### config.mk
export PLATFORM = asap7
export DESIGN_NAME = idli_alu
export DESIGN_NICKNAME = d
export VERILOG_FILES = /design/src/rtl/idli_pkg.sv /design/src/rtl/idli_cmp_eval.sv /design/src/rtl/idli_alu.sv
export SDC_FILE = /design/constraint.sdc
export NUM_CORES = 1
export LEC_CHECK = 0
export ABC_AREA = 1
export BUFFER_PORTS_ARGS = -buffer_cell BUFx2_ASAP7_75t_R
export CAP_MARGIN = 10
export CORE_MARGIN = 1
export CORE_UTILIZATION = 40
export CORNER = TC
export DETAILED_ROUTE_END_ITERATION = 16
export GPL_TIMING_DRIVEN = 0
export MAX_ROUTING_LAYER = M5
export PLACE_DENSITY = 0.73
export SYNTH_ARGS = -nofsm -noshare
export SYNTH_HDL_FRONTEND = slang
export SYNTH_SLANG_ARGS = --single-unit
export TNS_END_PERCENT = 1
### constraint.sdc
# times in ps, capacitances in fF
create_clock -name i_clk -period 645 [get_ports i_clk]
set_input_delay 32.25 -clock i_clk [delete_from_list [all_inputs] [get_ports i_clk]]
set_output_delay 32.25 -clock i_clk [all_outputs]
set_load 2 [all_outputs]
### src/rtl/idli_pkg.sv
// Shared types for the idli execute stage: slice-serial operand widths,
// ALU/compare opcodes and the flag bundle used by compare/branch logic.
package idli_pkg;

  localparam int unsigned SLICE_W  = 4;
  localparam int unsigned N_SLICES = 4;

  typedef logic [SLICE_W-1:0] slice_t;
  typedef logic [1:0]         ctr_t;

  localparam ctr_t CTR_FIRST = 2'd0;
  localparam ctr_t CTR_LAST  = 2'd3;

  typedef enum logic [1:0] {
    ALU_ADD = 2'd0,
    ALU_AND = 2'd1,
    ALU_OR  = 2'd2,
    ALU_XOR = 2'd3
  } alu_op_t;

  // Encoding 7 is unused; evaluating it yields a false predicate.
  typedef enum logic [2:0] {
    CMP_EQ  = 3'd0,
    CMP_NE  = 3'd1,
    CMP_LT  = 3'd2,
    CMP_LTU = 3'd3,
    CMP_GE  = 3'd4,
    CMP_GEU = 3'd5,
    CMP_ANY = 3'd6
  } cmp_op_t;

  // Flags of a completed 16b operation, taken at the final slice.
  typedef struct packed {
    logic z;
    logic n;
    logic v;
    logic c;
  } alu_flags_t;

endpackage

### src/rtl/idli_cmp_eval.sv
// Combinational predicate evaluation: final flags + compare op -> one bit.
module idli_cmp_eval
  import idli_pkg::*;
(
  input  alu_flags_t flags_i,
  input  cmp_op_t    cmp_op_i,
  output logic       p_o
);

  // Map each compare condition onto the flags of (lhs - rhs), or of
  // (lhs & rhs) for ANY.
  always_comb begin
    p_o = 1'b0;
    case (cmp_op_i)
      CMP_EQ:  p_o = flags_i.z;
      CMP_NE:  p_o = ~flags_i.z;
      CMP_LT:  p_o = flags_i.n ^ flags_i.v;
      CMP_GE:  p_o = ~(flags_i.n ^ flags_i.v);
      CMP_LTU: p_o = ~flags_i.c;
      CMP_GEU: p_o = flags_i.c;
      CMP_ANY: p_o = ~flags_i.z;
      default: p_o = 1'b0;
    endcase
  end

endmodule

### src/rtl/idli_alu.sv
// Slice-serial 16b ALU/comparator. One 4b slice per cycle, least significant
// slice first (ctr 0). o_res is combinational; a compare produces a registered
// predicate pulse the cycle after its ctr 3 slice.
//
// Handshake: there is no backpressure. i_valid high means a slice is presented
// this cycle and is consumed at the next clock edge; i_valid low flushes any
// in-flight operation. o_p_valid is a single-cycle pulse with no ready.
module idli_alu
  import idli_pkg::*;
(
  input  logic    i_clk,
  input  logic    i_rst_n,
  input  logic    i_valid,
  input  ctr_t    i_ctr,
  input  alu_op_t i_op,
  input  logic    i_sub,
  input  logic    i_cmp,
  input  cmp_op_t i_cmp_op,
  input  slice_t  i_lhs,
  input  slice_t  i_rhs,
  output slice_t  o_res,
  output logic    o_p_valid,
  output logic    o_p
);

  // Inter-slice state
  logic carry_q, carry_d;
  logic z_q, z_d;
  logic active_q, active_d;
  ctr_t ctr_exp_q, ctr_exp_d;
  logic p_valid_q, p_valid_d;
  logic p_q, p_d;

  // Slice datapath
  alu_op_t    eff_op;
  logic       eff_sub;
  logic       cin;
  slice_t     rhs_eff;
  logic [4:0] sum;
  slice_t     res;
  logic       cout;
  logic       res_zero;
  logic       in_seq;
  logic       starting;
  logic       last;
  alu_flags_t flags;
  logic       pred;

  // Compares reuse the adder as lhs - rhs, except ANY which is an AND test.
  always_comb begin
    eff_op  = i_op;
    eff_sub = (i_op == ALU_ADD) && i_sub;
    if (i_cmp) begin
      if (i_cmp_op == CMP_ANY) begin
        eff_op  = ALU_AND;
        eff_sub = 1'b0;
      end else begin
        eff_op  = ALU_ADD;
        eff_sub = 1'b1;
      end
    end
  end

  // One 4b slice: 5b add with carry chained through carry_q, or bitwise op.
  always_comb begin
    cin     = (i_ctr == CTR_FIRST) ? eff_sub : carry_q;
    rhs_eff = eff_sub ? ~i_rhs : i_rhs;
    sum     = {1'b0, i_lhs} + {1'b0, rhs_eff} + {4'b0000, cin};
    res     = '0;
    cout    = 1'b0;
    case (eff_op)
      ALU_ADD: begin
        res  = sum[3:0];
        cout = sum[4];
      end
      ALU_AND: res = i_lhs & i_rhs;
      ALU_OR:  res = i_lhs | i_rhs;
      ALU_XOR: res = i_lhs ^ i_rhs;
      default: res = '0;
    endcase
  end

  assign o_res    = res;
  assign res_zero = (res == '0);
  assign starting = (i_ctr == CTR_FIRST);
  assign last     = (i_ctr == CTR_LAST);
  // Slice continues a sequence that began at ctr 0 with no gaps.
  assign in_seq   = active_q && (i_ctr == ctr_exp_q);

  // Final-slice flags; z_q already covers slices 0..2.
  always_comb begin
    flags.z = z_q && res_zero;
    flags.n = res[3];
    flags.v = (i_lhs[3] == ~i_rhs[3]) && (res[3] != i_lhs[3]);
    flags.c = cout;
  end

  idli_cmp_eval u_cmp_eval (
    .flags_i  (flags),
    .cmp_op_i (i_cmp_op),
    .p_o      (pred)
  );

  // Next-state for carry, zero accumulator, sequence tracking and predicate.
  always_comb begin
    carry_d   = carry_q;
    z_d       = z_q;
    active_d  = active_q;
    ctr_exp_d = ctr_exp_q;
    p_valid_d = 1'b0;
    p_d       = p_q;
    if (!i_valid) begin
      carry_d   = 1'b0;
      z_d       = 1'b0;
      active_d  = 1'b0;
      ctr_exp_d = CTR_FIRST;
    end else begin
      if (!last && (eff_op == ALU_ADD)) begin
        carry_d = cout;
      end
      z_d       = starting ? res_zero : (z_q && res_zero);
      active_d  = (starting || in_seq) && !last;
      ctr_exp_d = ctr_t'(i_ctr + 2'd1);
      if (last && in_seq && i_cmp) begin
        p_valid_d = 1'b1;
        p_d       = pred;
      end
    end
  end

  // State registers, cleared asynchronously.
  always_ff @(posedge i_clk or negedge i_rst_n) begin
    if (!i_rst_n) begin
      carry_q   <= 1'b0;
      z_q       <= 1'b0;
      active_q  <= 1'b0;
      ctr_exp_q <= CTR_FIRST;
      p_valid_q <= 1'b0;
      p_q       <= 1'b0;
    end else begin
      carry_q   <= carry_d;
      z_q       <= z_d;
      active_q  <= active_d;
      ctr_exp_q <= ctr_exp_d;
      p_valid_q <= p_valid_d;
      p_q       <= p_d;
    end
  end

  assign o_p_valid = p_valid_q;
  assign o_p       = p_q;

endmodule
# ---- Yosys cells after proc, flatten, opt, wreduce, memory -nomap -nowiden
# Cells that the tools add are included.
dict set report word_totals {
  input_bits 20
  regBits 7
  output_inout_bits 6
}
dict set report classes {
  reduce_logical 17
  addsub 3
  bitwise_logic 9
  n_eq_ne 14
  mux 17
}
# cell n
set ops {}
lappend ops {{$pmux W4 S4} 1}
lappend ops {{$mux W1} 12}
lappend ops {{$eq A3 B3 Y1 const B} 3}
lappend ops {{$logic_and A1 B1 Y1} 8}
lappend ops {{$eq A2 B2 Y1 const B} 3}
lappend ops {{$eq A3 B2 Y1 const B} 2}
lappend ops {{$logic_not A2 Y1} 3}
lappend ops {{$pmux W1 S6} 1}
lappend ops {{$add A4 B4 Y5} 1}
lappend ops {{$add A5 B1 Y5} 1}
lappend ops {{$and A4 B4 Y4} 1}
lappend ops {{$logic_not A4 Y1} 1}
lappend ops {{$mux W2} 2}
lappend ops {{$mux W4} 1}
lappend ops {{$not A1 Y1} 4}
lappend ops {{$not A4 Y4} 1}
lappend ops {{$or A4 B4 Y4} 1}
lappend ops {{$xor A4 B4 Y4} 1}
lappend ops {{$eq A3 B1 Y1 const B} 1}
lappend ops {{$logic_not A3 Y1} 1}
lappend ops {{$add A2 B1 Y2 const B} 1}
lappend ops {{$eq A2 B1 Y1 const B} 1}
lappend ops {{$eq A2 B2 Y1} 1}
lappend ops {{$ne A2 B1 Y1 const B} 1}
lappend ops {{other kinds (7)} 7}

# ---- Depth between registers and ports, before layout
# Gate-level depths: netlist (run 1).
dict set report logic_depth {
  word_depth 12
  ltp_mapped 20
  ltp_nobuf 20
}

# ---- Cells and area by module
# A second synthesis (run 1) with hierarchy kept.
dict set report hier_totals {
  hier_cells 144
  hier_area_um2 15.499
}
# mod cells_per_inst n_inst area_per_inst_um2
set by_module_without_submodules {}
lappend by_module_without_submodules {idli_alu 124 1 13.647}
lappend by_module_without_submodules {idli_cmp_eval 20 1 1.852}

# ---- Worst setup path before layout (run 1)
# Ideal clock, no wire load.
dict set report synth_path {
  path_kind {input-to-reg}
  startpoint {input i_cmp}
  endpoint {register p_q (netlist: o_p)}
  arrival_ps 392.3
  required_time_ps 621.4
  slack_ps 229.1
  n_path_buf 1
  stages 18
  setup_ps 23.6
  path_cell_list {BUFx4f INVx2 NAND3x2 NAND2x2 XNOR2x2 FAx1 INVx1 NAND2x1 OAI21x1 NAND2x1 OAI21x1 NAND2x2 INVx2 OAI21x1 NOR3x1 OAI21x1 NOR2x1 AOI21x1}
}
dict set report synth_between {
  elab_chain_len 10
  elab_cells_between_ends 23
  classes_between {add/sub: 2; eq/ne: 4; mux: 7; bitwise: 4; reduce/logical: 6}
}
# item line_no
set synth_rtl {}
lappend synth_rtl {{start: declaration} idli_alu.sv:17} ;# input logic i_cmp,
lappend synth_rtl {{$mux W1} idli_alu.sv:53} ;# if (i_cmp) begin
lappend synth_rtl {{$mux W4} idli_alu.sv:67} ;# rhs_eff = eff_sub ? ~i_rhs : i_rhs;
lappend synth_rtl {{$add A4 B4 Y5} idli_alu.sv:68} ;# sum = {1'b0, i_lhs} + {1'b0, rhs_eff} + {4'b0000, cin};
lappend synth_rtl {{$add A5 B1 Y5} idli_alu.sv:68}
lappend synth_rtl {{$pmux W4 S4 *} idli_alu.sv:71} ;# case (eff_op)
lappend synth_rtl {{net o_res[3]} idli_alu.sv:21} ;# output slice_t o_res,
lappend synth_rtl {{$ne A1 B1 Y1} idli_alu.sv:94} ;# flags.v = (i_lhs[3] == ~i_rhs[3]) && (res[3] != i_lhs[3]);
lappend synth_rtl {{$logic_and A1 B1 Y1} idli_alu.sv:94}
lappend synth_rtl {{$xor A1 B1 Y1} {idli_cmp_eval.sv:17, idli_cmp_eval.sv:18}}
lappend synth_rtl {{$not A1 Y1} idli_cmp_eval.sv:18} ;# CMP_GE: p_o = ~(flags_i.n ^ flags_i.v);
lappend synth_rtl {{$pmux W1 S6 *} idli_cmp_eval.sv:14} ;# case (cmp_op_i)
lappend synth_rtl {{end signal: assignment} idli_alu.sv:146} ;# p_q <= p_d;
lappend synth_rtl {{end: declaration} idli_alu.sv:32} ;# logic p_q, p_d;
# Mark *: on every way through the listed nets, which the timed path passes. The rest lies on a longest branch.
# A chain may end at the register's enable or synchronous reset.

# ---- Final worst setup path (run 1)
dict set report layout_path {
  startpoint {input i_cmp_op[0]}
  endpoint {output o_res[3]}
}
dict set report layout_between {
  elab_chain_len 7
  elab_cells_between_ends 14
  classes_between {add/sub: 2; eq/ne: 4; mux: 7; reduce/logical: 1}
}
# item line_no
set layout_rtl {}
lappend layout_rtl {{start: declaration} idli_alu.sv:18} ;# input cmp_op_t i_cmp_op,
lappend layout_rtl {{$eq A3 B3 Y1 *} idli_alu.sv:54} ;# if (i_cmp_op == CMP_ANY) begin
lappend layout_rtl {{$mux W1} idli_alu.sv:54}
lappend layout_rtl {{$mux W1} idli_alu.sv:53}
lappend layout_rtl {{$mux W4} idli_alu.sv:67}
lappend layout_rtl {{$add A4 B4 Y5} idli_alu.sv:68}
lappend layout_rtl {{$add A5 B1 Y5} idli_alu.sv:68}
lappend layout_rtl {{$pmux W4 S4 *} idli_alu.sv:71}
lappend layout_rtl {{end: declaration} idli_alu.sv:21}
# Every way passes the cells marked *; elsewhere a longest branch is shown, timed or not.

==> results.yml, run 1 <==
placement:
  hpwl_um: 264.7
  portBuffers: 24
  globalplace.congestion: 0.5658
routing:
  wl_m2_um: 113
  drt_wl_total_um: 287
  wl_per_cell_um: 1.201
  postRouteAntennaNets: 0
  wl_m3_um: 148
  initialDrtViolationCount: 19
  vias: 1303
  dr.pass1.iters: 3
  wl_m4_um: 13
  post-route-drc-count: 0
  routed_via_density: 5.452
global_route:
  grt_start_max_net_pins: 9
  track_usage_pct: 6.973
  overflow: 0
  grt_first_pass_wirelength_um: 494
  grt_pass1_vias: 1243
power_and_ir_drop:
  p_clk_share_pct: 19.2
  internal-power_uw: 29.27
  p_leak_nw: 13.47
  peakVddDrop_mv: 0.6321
  power_density_nw_per_um2: 2708
  power.switching_uw: 26.62
  switching_share_pct: 47.62
  p_comb_share_pct: 64.0
  total_power_uw: 55.90
  seqPwrFrac_pct: 16.8
setup_path:
  worst-r2r-cell-count: 16
  worstPathRequired_ps: 613
  cp_max_fo: 6
  cp_data_arrival_time_ps: 392
  start_kind: "primary input"
  path_delay_family: "simple AND/OR/NAND/NOR gates"
  max_stage_delay_ps: 43
  cp_num_cells: 16
  critical_path.endpoint_type: "primary output"
  rrSetupSlack_ps: 271
  crit_top_cell: "OAI21x1"
  critPathLaunch: "i_cmp_op[0]"
  crit_buf_inv: 5
  critical-path-slowest-cell: "XNOR2x2"
  r2r_end: "o_p"
  crit_chain: "BUFx2, INVx4, NAND2x2, OAI21x1, NAND2x2, XNOR2x2, FAx1, INVx1, NAND2x1, OAI21x1, NAND2x1, OAI21x1, NAND2x2, INVx2, OAI21x1, BUFx2"
  path_class: "in -> out"
  rr_startpoint: "carry_q"
outcome:
  status: "finished clean"
logic_synthesis:
  synth_area_leaders: "DFFASRHQNx1 (16%), AOI21x1 (14%), NOR2x1 (10%)"
  ys_seq_area_share_pct: 15.68
  yosysWarnings: 1
  synthAdderAreaFrac_pct: 2.412
  synth_area_leader_cell: "DFFASRHQNx1"
  synth_compound_area_share_pct: 32.13
  ys_ff_latch: 7
  synth-simple-area-share_pct: 34.45
  synth_top_area_share_pct: 15.68
  synth_comb_area_leader: "simple AND/OR/NAND/NOR gates"
  synth_cell_types: 27
  syn-instance-count: 158
  synth-xor-area-share_pct: 4.910
  avgSynthCellArea_sq_um: 0.1071
  netlist_area_sq_um: 16.93
die:
  fp.dieW_um: 8.505
  die_h_um: 8.505
  start_util_pct: 42.42
  core-area_sq_um: 39.91
  core.rowCount: 23
  die-area_sq_um: 72.34
  pin_count: 26
clocking:
  clk_path_buf_depth: 2
  cts_buffers: 3
  clock_sinks: 7
  ctsHtreeMaxLevel: 1
  cts-root-buf: "BUFx2"
  clock_latency_ps: 36
  cts_tree: "built"
  clkSlewWorstSetupHoldPaths_ps: 15
timing:
  period_needed_ps: 423.9
  relSlewSlack_pct: 79.10
  fin_skew_ps: 1.244
  hold_viol_final: 0
  rsz0062_at_grt: "no"
  tightest_slew_ps: 66.88
  drv_slew: 0
  finalCritPeriodShare_pct: 65.72
  fin_tns_setup_ps: 0
  setup_viol: 0
  fmaxAchievable_ghz: 2.359
cells_and_area:
  nFillCells: 260
  final_cell_mix: "BUFx2 (30), INVx1 (26), AOI21x1 (21)"
  antenna_cells: 0
  area.growth.synth_to_final_pct: 21.97
  final_common_cell: "BUFx2"
  drive_gt1_share_pct: 28.50
  fin_nets: 216
run:
  max_cap_violations: 0
min_path:
  min_path_type: "in -> async"
cell usage after synthesis:
library cell,n
AND2x2,6
AND3x1,6
AND4x1,2
AND5x1,1
AO21x1,8
AOI21x1,21
BUFx2,1
BUFx4f,1
DFFASRHQNx1,7
FAx1,2
INVx1,26
INVx2,4
INVx3,1
INVx4,1
NAND2x1,15
NAND2x2,3
NAND3x1,1
NAND3x2,1
NOR2x1,20
NOR3x1,1
OA211x2,2
OA21x2,3
OAI21x1,15
OR3x1,4
TIEHIx1,1
XNOR2x2,3
XOR2x1,2
sequential cells by signal, summed over array words and instances (netlist names):
register and count:
ctr_exp_q 2, active_q 1, carry_q 1, o_p 1
o_p_valid 1, z_q 1
what timing repair did:
action	4_1_cts	5_1_grt
setup buffers	0	0
hold buffers	1	0
gates resized for setup	0	0
endpoints found under the hold margin	7	0
worst max path at each step:
stage                     to
global route        o_res[3]
detailed placement       o_p
CTS                 o_res[3]
global placement         o_p
floorplan                o_p
finish              o_res[3]
cells by family (layout without fill, tap and decap cells):
group	count (synthesis)	count (layout)
AND/OR/NAND/NOR	60	60
other	1	7
adder cells (fa/ha/maj)	2	2
flip-flops	7	7
XOR/XNOR	5	5
buffers and inverters	34	63
AO/OA/AOI/OAI	49	49
through the flow:
stage	std cells	utilization (%)	area [sq um]	hold slack [ps]	setup slack, ps
after detailed placement	234	50.82	20.28	31.16	187.5
final	239	51.74	20.65	4.882	221.1
after floorplan	164	-	17.19	11.09	229.1
after global routing	239	51.74	20.65	4.443	205.2
after global placement	234	50.82	20.28	30.79	191.7
after CTS	239	51.74	20.65	4.843	219.7
power by group through the flow:
stage | clock network [mW] | logic [mW] | registers (mW)
4_1_cts | 0.0109 | 0.0362 | 0.00940
5_1_grt | 0.0113 | 0.0378 | 0.00943
3_5_place_dp | 0 | 0.0361 | 0.00957
3_3_place_gp | 0 | 0.0358 | 0.00955
2_1_floorplan | 0 | 0.0283 | 0.00953
6_report | 0.0107 | 0.0358 | 0.00940
layer usage:
| layer | share of wire (%) | global-route usage [%] |
|---|---|---|
| M2 | 39 | 11.19 |
| M3 | 52 | 11.88 |
| M4 | 4.5 | 1.072 |
| M5 | 4.2 | 1.563 |
| M6 | 0 | - |
| M7 | 0 | - |
layout make-up:
type	instances	area, sq um	share of cell area, %
tie cells	7	0.3062	1.483
repair buffers	25	1.823	8.828
multi-input cells	116	12.51	60.59
plain buffers	2	0.1895	0.9181
inverters	32	1.531	7.415
well taps	46	1.341	6.497
clock buffers	4	0.2916	1.412
flip-flops and latches	7	2.654	12.85
(Power assumes the default switching activity.)
==> run 2, diff against run 1 <==
- clock period: 645 -> 410 ps (I/O delays scaled with it)
==> run 2 against run 1 <==
First-iteration DRC count is 47% lower. Wire length increased by 3.1%. Via count up 2.5%. Flip-flop and latch count unchanged. Critical path depth up 3. Clock skew is essentially flat. Final cell count rose by 2.1%. Non-clock buffer count up 5. Worst setup slack got worse by 200 ps. Highest routed layer unchanged.
==> results.yml, run 2 (synthesized netlist as in run 1, its figures left out) <==
die:
  die_h_um: 8.505
  pin_count: 26
  die-area_sq_um: 72.34
  core.rowCount: 23
  core-area_sq_um: 39.91
  fp.dieW_um: 8.505
  start_util_pct: 42.42
timing:
  tightest_slew_ps: 66.89
  drv_slew: 0
  fin_hold_ws_ps: 3.662
  rsz0062_at_grt: "no"
  period_needed_ps: 388.7
  fmaxAchievable_ghz: 2.573
  layout_setup_ws_ps: 21.34
  fin_skew_ps: 1.244
  relSlewSlack_pct: 79.10
  hold_viol_final: 0
  setup_viol: 0
  finalCritPeriodShare_pct: 94.80
clocking:
  cts_buffers: 3
  clock_sinks: 7
  cts_resized: 0
  clk_path_buf_depth: 2
  ctsHtreeMaxLevel: 1
  cts-root-buf: "BUFx2"
  clkSlewWorstSetupHoldPaths_ps: 14
  cts_tree: "built"
  clock_latency_ps: 36
routing:
  drt_wl_total_um: 296
  dr.pass1.iters: 3
  routed_via_density: 5.471
  post-route-drc-count: 0
  vias: 1335
  postRouteAntennaNets: 0
  initialDrtViolationCount: 10
  wl_per_cell_um: 1.213
setup_path:
  critical_path.endpoint_type: "flip-flop"
  cp_data_arrival_time_ps: 407
  worstPathRequired_ps: 428
  start_kind: "primary input"
  path_class: "in -> reg"
  cp_max_fo: 6
  rrSetupSlack_ps: 36
cells_and_area:
  drive_gt1_share_pct: 30.30
  final_cell_mix: "BUFx2 (31), INVx1 (26), AOI21x1 (21)"
  fin_area_sq_um: 21.07
  largest_reg_flops: 2
  final_common_cell: "BUFx2"
  fin_nets: 221
  antenna_cells: 0
  regMostFlops: "ctr_exp_q"
  area.growth.synth_to_final_pct: 24.46
global_route:
  grt_pass1_vias: 1249
  track_usage_pct: 7.001
  overflow: 0
  grt_first_pass_wirelength_um: 495
  grt_start_max_net_pins: 9
power_and_ir_drop:
  power_density_nw_per_um2: 4244
  peakVddDrop_mv: 1.003
  p_leak_nw: 13.95
min_path:
  min_path_type: "in -> reg"
run:
  max_cap_violations: 0
placement:
  hpwl_um: 264.7
  globalplace.congestion: 0.5658
  portBuffers: 24
  place_area_sq_um: 20.28
  place_ws_ps: -35.75
outcome:
  status: "finished clean"
run 2: per-stage QoR:
| stage | util [%] | power [mW] | std cells | TNS [ps] |
|---|---|---|---|---|
| after global routing | 52.80 | 0.09358 | 244 | 0 |
| after global placement | 50.82 | 0.07130 | 234 | -42.42 |
| final | 52.80 | 0.08942 | 244 | 0 |
| after CTS | 51.92 | 0.08905 | 240 | 0 |
| after floorplan | - | 0.05953 | 164 | 0 |
| after detailed placement | 50.82 | 0.07177 | 234 | -51.72 |
run 2: worst paths after layout:
path	end	cells past startpoint	startpoint
setup / recovery	o_p	19	i_cmp_op[0]
hold reg to reg	o_p	3	o_p
min in group asynchronous	o_p_valid	3	i_rst_n
setup reg to reg	o_p	16	carry_q
hold / removal	ctr_exp_q[0]	2	i_ctr[0]
max in group asynchronous	active_q	3	i_rst_n
run 2: critical path, stage by stage:
cell	delay, ps
BUFx2	21
INVx4	13
NAND2x2	15
OAI21x1	23
NAND2x2	25
XNOR2x2	41
FAx1	29
INVx1	25
NAND2x1	25
OAI21x1	16
NAND2x1	14
OAI21x1	18
NAND2x2	19
INVx2	9
OAI21x1	21
NOR3x1	23
OAI21x1	17
NOR2x1	15
AOI21x1	13
run 2: layout make-up:
cell class | instances | area (sq um)
multi-input combinational | 116 | 12.51
tap | 46 | 1.341
sequential | 7 | 2.654
timing repair buffer | 30 | 2.245
clock buffer | 4 | 0.2916
inverter | 32 | 1.531
fill | 262 | 18.84
tie | 7 | 0.3062
buffer | 2 | 0.1895
run 2: power by group:
part           leakage, nW  switching, mW  internal [mW]
clock network        0.273        0.00707        0.00979
registers             1.06       0.000503         0.0143
logic                 12.6         0.0347         0.0231
total                 13.9         0.0423         0.0472
run 2: per-layer routing:
metal  vias to the layer above  global-route usage [%]  routed length [um]
M6                           0                       -                   0
M3                          40                   11.97                 158
M7                           -                       -                   0
M4                          17                   1.072                  12
M2                         703                   11.19                 113
M1                         575                       -                   -
M5                           0                   1.563                  12
run 2: what timing repair did:
| item | in CTS | in global routing |
|---|---|---|
| setup buffers | 0 | 4 |
| hold endpoints to repair | 7 | 0 |
| hold buffers | 2 | 0 |
| endpoints found under the setup margin | 0 | 2 |
